### src/rtl/nf2_dma_tx_demux.sv
// DMA TX demultiplexer: routes TX FIFO packets to per-queue CPU write ports and forwards RX requests.
// Optional protocol error counter enabled by defining NF2_DMA_TX_ERR_CNT_EN.
module nf2_dma_tx_demux #(
  parameter int DMA_DATA_WIDTH = 32,
  parameter int NUM_CPU_QUEUES = 4
) (
  input  logic                        sys_clk,
  input  logic                        sys_reset_n,
  input  logic                        sys_txfifo_empty,
  input  logic [DMA_DATA_WIDTH+3:0]   sys_txfifo_rd_data,
  output logic                        sys_txfifo_rd_inc,
  output logic [NUM_CPU_QUEUES-1:0]   cpu_q_wr,
  output logic [DMA_DATA_WIDTH-1:0]   cpu_q_data,
  output logic                        cpu_q_eop,
  output logic [1:0]                  cpu_q_bytecnt,
  input  logic [NUM_CPU_QUEUES-1:0]   cpu_q_full,
  output logic                        dma_rx_req,
  output logic [3:0]                  dma_rx_req_q,
  input  logic                        dma_rx_req_ack,
  output logic                        proto_err,
  output logic [15:0]                 err_cnt
);

  localparam int W  = DMA_DATA_WIDTH;
  localparam int QW = (NUM_CPU_QUEUES > 1) ? $clog2(NUM_CPU_QUEUES) : 1;

  typedef enum logic [1:0] {IDLE, XFER, DROP, RXREQ} state_t;

  state_t state_reg, state_next;

  logic          present;
  logic          word_is_req;
  logic          word_eop_dir;
  logic [1:0]    word_bytecnt;
  logic [3:0]    word_qid;
  logic [W-1:0]  word_data;
  logic          word_q_ok;
  logic          target_full;

  logic [QW-1:0]             q_reg;
  logic [NUM_CPU_QUEUES-1:0] q_sel;

  logic pop;
  logic wr_en;
  logic err_next;
  logic rx_set;
  logic rx_clr;
  logic q_load;

  logic [NUM_CPU_QUEUES-1:0] cpu_q_wr_reg;
  logic [W-1:0]              cpu_q_data_reg;
  logic                      cpu_q_eop_reg;
  logic [1:0]                cpu_q_bytecnt_reg;
  logic                      dma_rx_req_reg;
  logic [3:0]                dma_rx_req_q_reg;
  logic                      proto_err_reg;

  assign present      = ~sys_txfifo_empty;
  assign word_is_req  = sys_txfifo_rd_data[W+3];
  assign word_eop_dir = sys_txfifo_rd_data[W+2];
  assign word_bytecnt = sys_txfifo_rd_data[W+1:W];
  assign word_qid     = sys_txfifo_rd_data[3:0];
  assign word_data    = sys_txfifo_rd_data[W-1:0];
  assign word_q_ok    = ({28'd0, word_qid} < NUM_CPU_QUEUES);
  assign target_full  = cpu_q_full[q_reg];

  // One-hot decode of the latched target queue
  for (genvar gi = 0; gi < NUM_CPU_QUEUES; gi++) begin : g_qsel
    assign q_sel[gi] = (q_reg == QW'(gi));
  end

  always_ff @(posedge sys_clk or negedge sys_reset_n) begin
    if (!sys_reset_n) begin
      state_reg <= IDLE;
    end else begin
      state_reg <= state_next;
    end
  end

  always_comb begin
    state_next = state_reg;
    case (state_reg)
      IDLE: begin
        if (present && word_is_req) begin
          if (word_q_ok) state_next = word_eop_dir ? RXREQ : XFER;
          else           state_next = word_eop_dir ? IDLE : DROP;
        end
      end
      XFER: begin
        if (present) begin
          if (word_is_req)                      state_next = IDLE;
          else if (!target_full && word_eop_dir) state_next = IDLE;
        end
      end
      DROP: begin
        if (present && (word_is_req || word_eop_dir)) state_next = IDLE;
      end
      RXREQ: begin
        if (dma_rx_req_ack) state_next = IDLE;
      end
      default: state_next = IDLE;
    endcase
  end

  always_comb begin
    pop      = 1'b0;
    wr_en    = 1'b0;
    err_next = 1'b0;
    rx_set   = 1'b0;
    rx_clr   = 1'b0;
    q_load   = 1'b0;
    case (state_reg)
      IDLE: begin
        if (present) begin
          pop = 1'b1;
          if (word_is_req && word_q_ok) begin
            rx_set = word_eop_dir;
            q_load = ~word_eop_dir;
          end else begin
            err_next = 1'b1;
          end
        end
      end
      XFER: begin
        // A request here truncates the packet; leave it in the FIFO for IDLE
        if (present) begin
          if (word_is_req) begin
            err_next = 1'b1;
          end else if (!target_full) begin
            pop   = 1'b1;
            wr_en = 1'b1;
          end
        end
      end
      DROP: begin
        pop = present & ~word_is_req;
      end
      RXREQ: begin
        rx_clr = dma_rx_req_ack;
      end
      default: ;
    endcase
  end

  always_ff @(posedge sys_clk or negedge sys_reset_n) begin
    if (!sys_reset_n) begin
      q_reg             <= '0;
      cpu_q_wr_reg      <= '0;
      cpu_q_data_reg    <= '0;
      cpu_q_eop_reg     <= 1'b0;
      cpu_q_bytecnt_reg <= 2'b00;
      dma_rx_req_reg    <= 1'b0;
      dma_rx_req_q_reg  <= 4'd0;
      proto_err_reg     <= 1'b0;
    end else begin
      if (q_load) q_reg <= word_qid[QW-1:0];
      cpu_q_wr_reg  <= wr_en ? q_sel : '0;
      proto_err_reg <= err_next;
      if (wr_en) begin
        cpu_q_data_reg    <= word_data;
        cpu_q_eop_reg     <= word_eop_dir;
        cpu_q_bytecnt_reg <= word_bytecnt;
      end
      if (rx_set) begin
        dma_rx_req_reg   <= 1'b1;
        dma_rx_req_q_reg <= word_qid;
      end else if (rx_clr) begin
        dma_rx_req_reg   <= 1'b0;
      end
    end
  end

`ifdef NF2_DMA_TX_ERR_CNT_EN
  logic [15:0] err_cnt_reg;

  always_ff @(posedge sys_clk or negedge sys_reset_n) begin
    if (!sys_reset_n) begin
      err_cnt_reg <= 16'd0;
    end else if (err_next && (err_cnt_reg != 16'hFFFF)) begin
      err_cnt_reg <= err_cnt_reg + 16'd1;
    end
  end

  assign err_cnt = err_cnt_reg;
`else
  assign err_cnt = 16'h0000;
`endif

  assign sys_txfifo_rd_inc = pop;
  assign cpu_q_wr          = cpu_q_wr_reg;
  assign cpu_q_data        = cpu_q_data_reg;
  assign cpu_q_eop         = cpu_q_eop_reg;
  assign cpu_q_bytecnt     = cpu_q_bytecnt_reg;
  assign dma_rx_req        = dma_rx_req_reg;
  assign dma_rx_req_q      = dma_rx_req_q_reg;
  assign proto_err         = proto_err_reg;

endmodule

### config.mk
export PLATFORM = ihp-sg13g2
export DESIGN_NAME = nf2_dma_tx_demux
export DESIGN_NICKNAME = d
export VERILOG_FILES = /design/src/rtl/nf2_dma_tx_demux.sv
export SDC_FILE = /design/constraint.sdc
export NUM_CORES = 1
export LEC_CHECK = 0
export BUFFER_PORTS_ARGS = -buffer_cell sg13g2_buf_4
export CAP_MARGIN = 20
export CORE_ASPECT_RATIO = 1.5
export CORE_UTILIZATION = 43
export DETAILED_ROUTE_END_ITERATION = 8
export GPL_TIMING_DRIVEN = 1
export HOLD_SLACK_MARGIN = 0.06
export PLACE_DENSITY = 0.77
export SLEW_MARGIN = 10
export SYNTH_ARGS = -nofsm -noshare
export SYNTH_HDL_FRONTEND = slang
export SYNTH_SLANG_ARGS = --single-unit
### constraint.sdc
create_clock -name sys_clk -period 1.1 [get_ports sys_clk]
set_input_delay 0.11 -clock sys_clk [delete_from_list [all_inputs] [get_ports sys_clk]]
set_output_delay 0.11 -clock sys_clk [all_outputs]
set_load 0.05 [all_outputs]
==> results of run 1 <==
layer usage:
layer | track usage (%) | part of all wire, % | up-vias | routed length [µm]
Metal5 | 0 | 0 | - | 0
Metal4 | 0 | 3.0 | 0 | 260
Metal3 | 8.896 | 35 | 27 | 3086
Metal2 | 20.86 | 62 | 707 | 5455
Metal1 | - | - | 864 | -
area by class of cell:
class | count | area (µm²) | share of cell area [%]
tie | 16 | 116.1 | 1.864
timing repair buffer | 156 | 2377 | 38.15
clock inverter | 7 | 38.10 | 0.6115
clock buffer | 9 | 130.6 | 2.097
inverter | 3 | 16.33 | 0.2621
sequential | 49 | 2402 | 38.56
multi-input combinational | 81 | 1150 | 18.46
repair_timing:
action,in CTS,in global routing
pin swaps,3,2
endpoints found under the hold margin,20,17
setup buffers,6,2
hold buffers,20,15
resized for setup,8,5
endpoints found under the setup margin,33,36
cloned,0,0
through the flow:
stage	util [%]	TNS (ps)	worst slack (ps)	power (µW)	hold slack, ps
after global routing	71.54	-7900	-249.0	7497	69.85
after CTS	68.17	-2781	-192.6	7177	60.33
final	71.54	-5399	-175.0	7203	85.76
after detailed placement	60.75	-621.3	-38.27	6383	270.1
after floorplan	-	0	12.76	5260	207.0
after global placement	60.75	-26.81	-10.58	6339	267.9
how the worst max path moves through the flow:
| stage | start | to | slack (ps) | depth (start not counted) |
|---|---|---|---|---|
| after floorplan | q_reg[1] | cpu_q_bytecnt[0] | 10 | 6 |
| after global routing | q_reg[1] | sys_txfifo_rd_inc | -250 | 6 |
| final | q_reg[1] | sys_txfifo_rd_inc | -180 | 6 |
| after detailed placement | q_reg[1] | cpu_q_data[15] | -40 | 6 |
| after CTS | q_reg[1] | sys_txfifo_rd_inc | -190 | 6 |
| after global placement | q_reg[1] | cpu_q_data[13] | -10 | 6 |
synth_stat cells, drive strengths merged, types with 3 or more instances:
master,n
nor3,3
nand2,6
dfrbpq,49
nor2b,4
a21oi,3
o21ai,4
mux2,42
buf,21
inv,3
and2,5
nor2,3
report_power, final:
group          internal [µW]  switching [µW]  total, µW
Sequential              3390             267       3660
Combinational           1210            1610       2820
Clock                    321             406        727
Total                   4920            2280       7200
cells by family after synthesis:
kind of cell    share of synthesized area [%]
simple gates                            7.015
compound gates                          2.448
buf+inv                                 7.815
mux                                     19.87
flops                                   62.29
other cells                            0.1883
xor+xnor                               0.3766
worst reg2reg max path: cells and delay by family (launching register included):
| family | cells | stage delay (ps) |
|---|---|---|
| buf+inv | 4 | 350 |
| simple gates | 1 | 170 |
| mux | 2 | 330 |
| compound gates | 1 | 110 |
| flops | 1 | 200 |
layout by cell type, fill, tap and decap left out, drive strengths merged:
| cell | count |
|---|---|
| nand3b | 2 |
| or3 | 2 |
| nor3 | 3 |
| mux2 | 42 |
| buf | 130 |
| and2 | 5 |
| dfrbpq | 49 |
| xnor2 | 1 |
| and3 | 1 |
| inv | 10 |
| dlygate4sd3 | 35 |
| o21ai | 4 |
| nor2b | 4 |
| a21oi | 3 |
| nand2 | 6 |
| nand2b | 1 |
| nand3 | 2 |
| tielo | 16 |
| a21o | 2 |
| nor2 | 3 |
==> impl_metrics.yaml, run 1 <==
global_routing:
  grt_pass1_vias: 1653
  grt-ovfl-total: 0
  grt.total_usage_pct: 7.039
  grt_max_degree: 9
  grt_pass1_wl_mm: 12.18
  antenna_found_initial: 0
final_layout:
  fin_area_um2: 6231
  fillCellCount: 362
  area_growth_pct: 61.68
  stdcell_count: 321
  drive_gt1_share_pct: 37.07
  antenna_cells: 0
  largest_reg_flops: 32
  nets: 360
sta:
  relSlewSlack_pct: 91.03
  fin_ws_ps: -175.0
  tightest_slew_ps: 224.9
  slew_violations: 0
  fmax_mhz: 784.3
  finalSetupViolCount: 36
  rsz0062_at_grt: "true"
  fanout_violations: 0
  skew_ps: 5.377
  post-route-min-period_ps: 1275
  finalCritPeriodShare_pct: 115.9
  report.final.hold_viol_count: 0
outcome:
  status: "finished with violations"
  violations: "setup timing"
clock_network:
  cts_sinks: 49
  cts_tree: "done"
  clkLatencyLatePin_ps: 240
  cts_root_buf: "buf_4"
  cts_max_level: 3
  cts_buffers: 9
  clk_pin_slew_worst_paths_ps: 50
  cts_buffer_depth: 2
routing:
  drt_iter0_markers: 134
  viasPerCell: 4.978
  route.detailed.drc: 0
  finalWirelength_mm: 8.802
  drtPass1Iterations: 4
  vias: 1598
  wl_per_cell_um: 27.42
  antenna_left: 0
synth:
  synth_top_cell_by_area: "dfrbpq_1"
  synth_area_leaders: "dfrbpq_1, mux2_1, buf_16"
  yosys.area.top_type_share_pct: 62.29
  ys_seq_area_share_pct: 62.29
  ys.flop_type: "dfrbpq_1"
  synth_cell_types: 26
  synth.avg_cell_area_um2: 24.86
  netlist_area_um2: 3854
  synth_seq_cells: 49
  synthCells: 155
  yosysWarnings: 1
floorplan:
  fp.dieH_um: 150.9
  core_area_um2: 8709
  dieArea_um2: 16950
  initial_utilization_pct: 44.25
  die_w_um: 112.3
  ioPinCount: 106
  nWellTaps: 0
  fp-row-count: 30
min_path:
  min_path_type: "in2reg"
  whs_endpoint: "cpu_q_eop"
  min_path_cells: 2
  min_from: "sys_txfifo_rd_data[34]"
setup_path:
  worstPathBufferInverterCount: 2
  r2r_start: "q_reg[1]"
  cp-start-kind: "flip-flop"
  crit_path_end_kind: "primary output"
  cp_top_family: "flip-flops"
  r2r_slack_ps: -180
  max_stage_delay_ps: 200
  critPathSlowestCell: "dfrbpq_2"
  r2r_cells: 8
  crit_chain: "mux2_1 -> or3_2 -> buf_2 -> a21o_1 -> a21oi_2 -> buf_8"
  cp_data_arrival_time_ps: 1170
  r2r_end: "cpu_q_data[28]"
  cp_max_fo: 3
  critPathKind: "reg2out"
  critPathRequiredTime_ps: 990
place:
  dp.cells: 262
  dp_hpwl_mm: 6.541
  gp_congestion: 0.5290
  io_buffers: 89
  place_area_um2: 5291
job:
  drv_cap: 0
pwr:
  power-per-cell-area_nw_per_um2: 1156
  vdd_drop_max_mv: 10.23
  leakage_uw: 0.2249
Note: power is estimated with default switching activity, not from simulation.
==> run 2, diff against run 1 <==
--- a/constraint.sdc
+++ b/constraint.sdc
@@ -3,2 +3,2 @@
 set_output_delay 0.11 -clock sys_clk [all_outputs]
-set_load 0.05 [all_outputs]
+set_load 0.1 [all_outputs]
==> run 2 against run 1 <==
The flow still finishes with violations (setup timing). Hold slack got worse by 10 ps. Count of clock-buffer cells in the layout did not move. Non-clock buffer count fell by 10. Utilization fell by 2.5 points. Via count fell by 3.6%. Critical path type unchanged. Highest routed layer unchanged.
==> impl_metrics.yaml, run 2 (synthesized netlist as in run 1, its figures left out) <==
sta:
  post-route-min-period_ps: 1340
  finalCritPeriodShare_pct: 121.9
  fin_ws_ps: -240.5
  finalSetupViolCount: 36
  slew_violations: 0
  skew_ps: 7.326
  worst_hold_slack_ps: 75.33
  fmax_mhz: 746.0
  tightest_slew_ps: 260.0
  report.final.hold_viol_count: 0
  fanout_violations: 0
  relSlewSlack_pct: 89.63
  rsz0062_at_grt: "true"
global_routing:
  grt_pass1_wl_mm: 11.98
  grt_pass1_vias: 1638
  grt_max_degree: 9
  antenna_found_initial: 0
  grt.total_usage_pct: 6.742
  grt-ovfl-total: 0
final_layout:
  antenna_cells: 0
  fillCellCount: 392
  nets: 350
  area_growth_pct: 56.07
  largest_reg_flops: 32
  drive_gt1_share_pct: 38.26
  layout_commonest_cell: "buf_4"
  layout_common_cells: "buf_4, dfrbpq_1, mux2_1"
routing:
  dr_wl_metal3_mm: 3.174
  wl_per_cell_um: 26.86
  antenna_left: 0
  drt_iter0_markers: 49
  vias: 1541
  drtPass1Iterations: 4
  finalWirelength_mm: 8.353
  route.detailed.drc: 0
  viasPerCell: 4.955
  wl_metal2_mm: 5.074
  metal4_length_um: 104
clock_network:
  cts_buffers: 9
  cts_root_buf: "buf_4"
  clkLatencyLatePin_ps: 230
  cts_buffer_depth: 2
  cts_tree: "done"
  clk_pin_slew_worst_paths_ps: 50
  cts_max_level: 3
  cts_sinks: 49
pwr:
  vdd_drop_max_mv: 18.82
  seqPwrFrac_pct: 43.5
  power_uw: 8403
  comb_power_share_pct: 48.1
  swShare_pct: 41.40
  p_int_uw: 4924
  power_switching_uw: 3478
  clkPwrFrac_pct: 8.4
  leakage_uw: 0.2304
  power-per-cell-area_nw_per_um2: 1397
job:
  drv_cap: 0
setup_path:
  r2r_end: "cpu_q_data[4]"
  r2r_start: "q_reg[1]"
  cp_data_arrival_time_ps: 1230
  r2r_cells: 7
  cp_max_fo: 4
  critPathKind: "reg2out"
  r2r_slack_ps: -150
  crit_path_end_kind: "primary output"
  critPathRequiredTime_ps: 990
  cp-start-kind: "flip-flop"
min_path:
  min_path_cells: 2
  min_from: "sys_txfifo_rd_data[0]"
  whs_endpoint: "cpu_q_data[0]"
  min_path_type: "in2reg"
floorplan:
  fp.dieH_um: 150.9
  initial_utilization_pct: 44.25
  nWellTaps: 0
  core_area_um2: 8709
  ioPinCount: 106
  die_w_um: 112.3
  fp-row-count: 30
  dieArea_um2: 16950
place:
  gp_congestion: 0.5574
  dp_slack_ps: -56.09
  io_buffers: 89
  dp_hpwl_mm: 6.443
outcome:
  violations: "setup timing"
  status: "finished with violations"
run 2: changes by cell type in the layout (fill, tap and decap cells not counted):
cell	previous run	this run
dlygate4sd3_1	35	24
buf_1	18	19
buf_8	8	10
buf_16	4	2
run 2: timing repair:
action                                 4_1_cts  5_1_grt
resized for setup                           10        8
setup endpoints to repair                   34       36
setup buffers                                4        3
pin swaps                                    1        4
endpoints found under the hold margin        3       21
hold buffers                                 3       21
run 2: critical path: stages, from the launching register on:
cell and delay [ps]:
dfrbpq_2 220, mux2_1 170, or3_2 170, buf_2 80, a21o_1 130, a21oi_2 90, buf_8 120
run 2: worst max path at each step:
stage | slack, ps | endpoint | startpoint | cells past startpoint
after floorplan | -10 | sys_txfifo_rd_inc | q_reg[1] | 4
after global placement | -20 | cpu_q_bytecnt[1] | q_reg[1] | 6
after detailed placement | -60 | cpu_q_data[6] | q_reg[1] | 5
after CTS | -240 | sys_txfifo_rd_inc | q_reg[1] | 6
after global routing | -320 | sys_txfifo_rd_inc | q_reg[1] | 6
final | -240 | sys_txfifo_rd_inc | q_reg[1] | 6
run 2: cell type report:
class	instances	area [µm²]	share of cell area, %
clock buffer	9	130.6	2.172
clock inverter	7	38.10	0.6335
inverter	3	16.33	0.2715
multi-input combinational	81	1150	19.13
sequential	49	2402	39.94
tie	16	116.1	1.931
timing repair buffer	146	2161	35.93
run 2: layer usage:
metal,track usage (%),vias to the layer above,share of wire [%]
Metal4,0,0,1.2
Metal3,9.196,12,38
Metal1,-,845,-
Metal5,0,-,0
Metal2,19.08,684,61
run 2: power groups by stage:
stage	combinational (µW)	clock (µW)	sequential (µW)
finish	4040	706	3650
global route	4180	791	3710
CTS	4000	728	3650
detailed placement	3960	0	3690
global placement	3950	0	3670
floorplan	615	0	5910
run 2: stage by stage:
stage | instances | TNS (ps) | util [%] | cell area [µm²]
2_1_floorplan | 170 | -10.55 | - | 3970
3_3_place_gp | 264 | -271.2 | 60.58 | 5276
3_5_place_dp | 266 | -1382 | 60.75 | 5291
4_1_cts | 289 | -3960 | 64.65 | 5630
5_1_grt | 311 | -6304 | 69.06 | 6015
6_report | 311 | -4209 | 69.06 | 6015
==> run 3, diff against run 2 <==
PLACE_DENSITY = 0.76   (was 0.77)
==> run 3 against run 2 <==
The flow still finishes with violations (setup timing). Critical path depth did not move. Register-to-register slack got worse by 40 ps. Utilization rose by 1.7 points. Routed wire length rose by 0.51%. Non-clock buffer count rose by 8. Critical path type unchanged. Critical endpoint unchanged. Highest routed layer unchanged.
==> impl_metrics.yaml, run 3 (synthesized netlist as in run 1, its figures left out) <==
setup_path:
  cp_data_arrival_time_ps: 1190
  cp_top_family: "flip-flops"
  crit_path_end_kind: "primary output"
  critPathRequiredTime_ps: 990
  cp_max_fo: 3
  cp-start-kind: "flip-flop"
  critPathSlowestCell: "dfrbpq_2"
  crit_chain: "mux2_1 -> or3_2 -> buf_1 -> a21o_1 -> a21oi_2 -> buf_8"
  max_stage_delay_ps: 210
  critPathKind: "reg2out"
  worstPathBufferInverterCount: 2
floorplan:
  core_area_um2: 8709
  die_w_um: 112.3
  dieArea_um2: 16950
  fp.dieH_um: 150.9
  nWellTaps: 0
  initial_utilization_pct: 44.25
  ioPinCount: 106
  fp-row-count: 30
sta:
  relSlewSlack_pct: 91.74
  tightest_slew_ps: 207.1
  report.final.hold_viol_count: 0
  slew_violations: 0
  fin_ws_ps: -197.2
  fanout_violations: 0
  finalCritPeriodShare_pct: 117.9
  fin_tns_setup_ps: -5940
  fmax_mhz: 770.9
  finalSetupViolCount: 36
  worst_hold_slack_ps: 87.86
  rsz0062_at_grt: "true"
  post-route-min-period_ps: 1297
  skew_ps: 5.680
clock_network:
  cts_root_buf: "buf_4"
  cts_buffer_depth: 2
  cts_sinks: 49
  cts_tree: "done"
  clkLatencyLatePin_ps: 230
  cts_max_level: 3
  cts_buffers: 9
  clk_pin_slew_worst_paths_ps: 50
final_layout:
  largest_reg_flops: 32
  area_growth_pct: 59.89
  layout_common_cells: "buf_4, dfrbpq_1, mux2_1"
  layout_commonest_cell: "buf_4"
  drive_gt1_share_pct: 36.68
  antenna_cells: 0
  nets: 358
place:
  dp_hpwl_mm: 6.388
  io_buffers: 89
  gp_congestion: 0.5437
routing:
  wl_per_cell_um: 26.32
  viasPerCell: 4.862
  route.detailed.drc: 0
  vias: 1551
  antenna_left: 0
  drtPass1Iterations: 4
  finalWirelength_mm: 8.396
  drt_iter0_markers: 81
global_routing:
  grt_max_degree: 9
  antenna_found_initial: 0
  grt_pass1_wl_mm: 12.23
  grt_pass1_vias: 1659
  grt-ovfl-total: 0
  grt.total_usage_pct: 7.008
pwr:
  leakage_uw: 0.2239
  power_uw: 8416
  power-per-cell-area_nw_per_um2: 1366
  vdd_drop_max_mv: 21.18
min_path:
  min_path_type: "in2async"
outcome:
  status: "finished with violations"
  violations: "setup timing"
job:
  drv_cap: 0
[run 3: what timing repair did]
action / CTS / global route
setup buffers: 4 / 5
setup endpoints to repair: 31 / 36
pin swaps: 1 / 1
gates resized for setup: 4 / 5
hold buffers: 21 / 11
hold endpoints to repair: 21 / 12
[run 3: stage by stage]
step | util (%) | setup slack (ps) | cells | cell area (µm²)
global route | 70.75 | -266.5 | 319 | 6162
finish | 70.75 | -197.2 | 319 | 6162
global placement | 60.65 | -6.218 | 262 | 5282
CTS | 67.63 | -214.0 | 303 | 5890
detailed placement | 60.65 | -35.21 | 262 | 5282
floorplan | - | -10.55 | 170 | 3970
[run 3: final timing paths]
check,from,endpoint,slack [ps],cells past startpoint
max,q_reg[1],sys_txfifo_rd_inc,-200,6
min,sys_reset_n,cpu_q_data[12],90,1
max reg2reg,q_reg[1],cpu_q_data[26],-190,8
min reg2reg,dma_rx_req_q[3],dma_rx_req_q[3],290,1
max in group asynchronous,sys_reset_n,cpu_q_data[5],680,3
min in group sys_clk,sys_txfifo_rd_data[7],cpu_q_data[7],90,2
[run 3: per-layer routing]
layer   global-route usage (%)  routed length [µm]  part of all wire [%]
Metal3                   9.927                3232                    38
Metal5                       0                   0                     0
Metal4                       0                 100                   1.2
Metal2                   19.34                5062                    60
[run 3: area by class of cell]
cell class                 instances  area, µm²
fill                             383       2547
clock inverter                     7      38.10
multi-input combinational         81       1150
clock buffer                       9      130.6
sequential                        49       2402
tie                               16      116.1
inverter                           3      16.33
timing repair buffer             154       2308
[run 3: worst register-to-register path: cells and delay by family, from the launching register on]
| kind | cells | stage delay (ps) |
|---|---|---|
| multiplexers | 2 | 330 |
| AO/OA/AOI/OAI | 1 | 100 |
| flip-flops | 1 | 210 |
| buffers and inverters | 4 | 360 |
| AND/OR/NAND/NOR | 1 | 170 |
[run 3: report_power, final]
part           internal, µW  switching, µW
combinational          1220           2840
sequential             3400            262
clock                   320            382
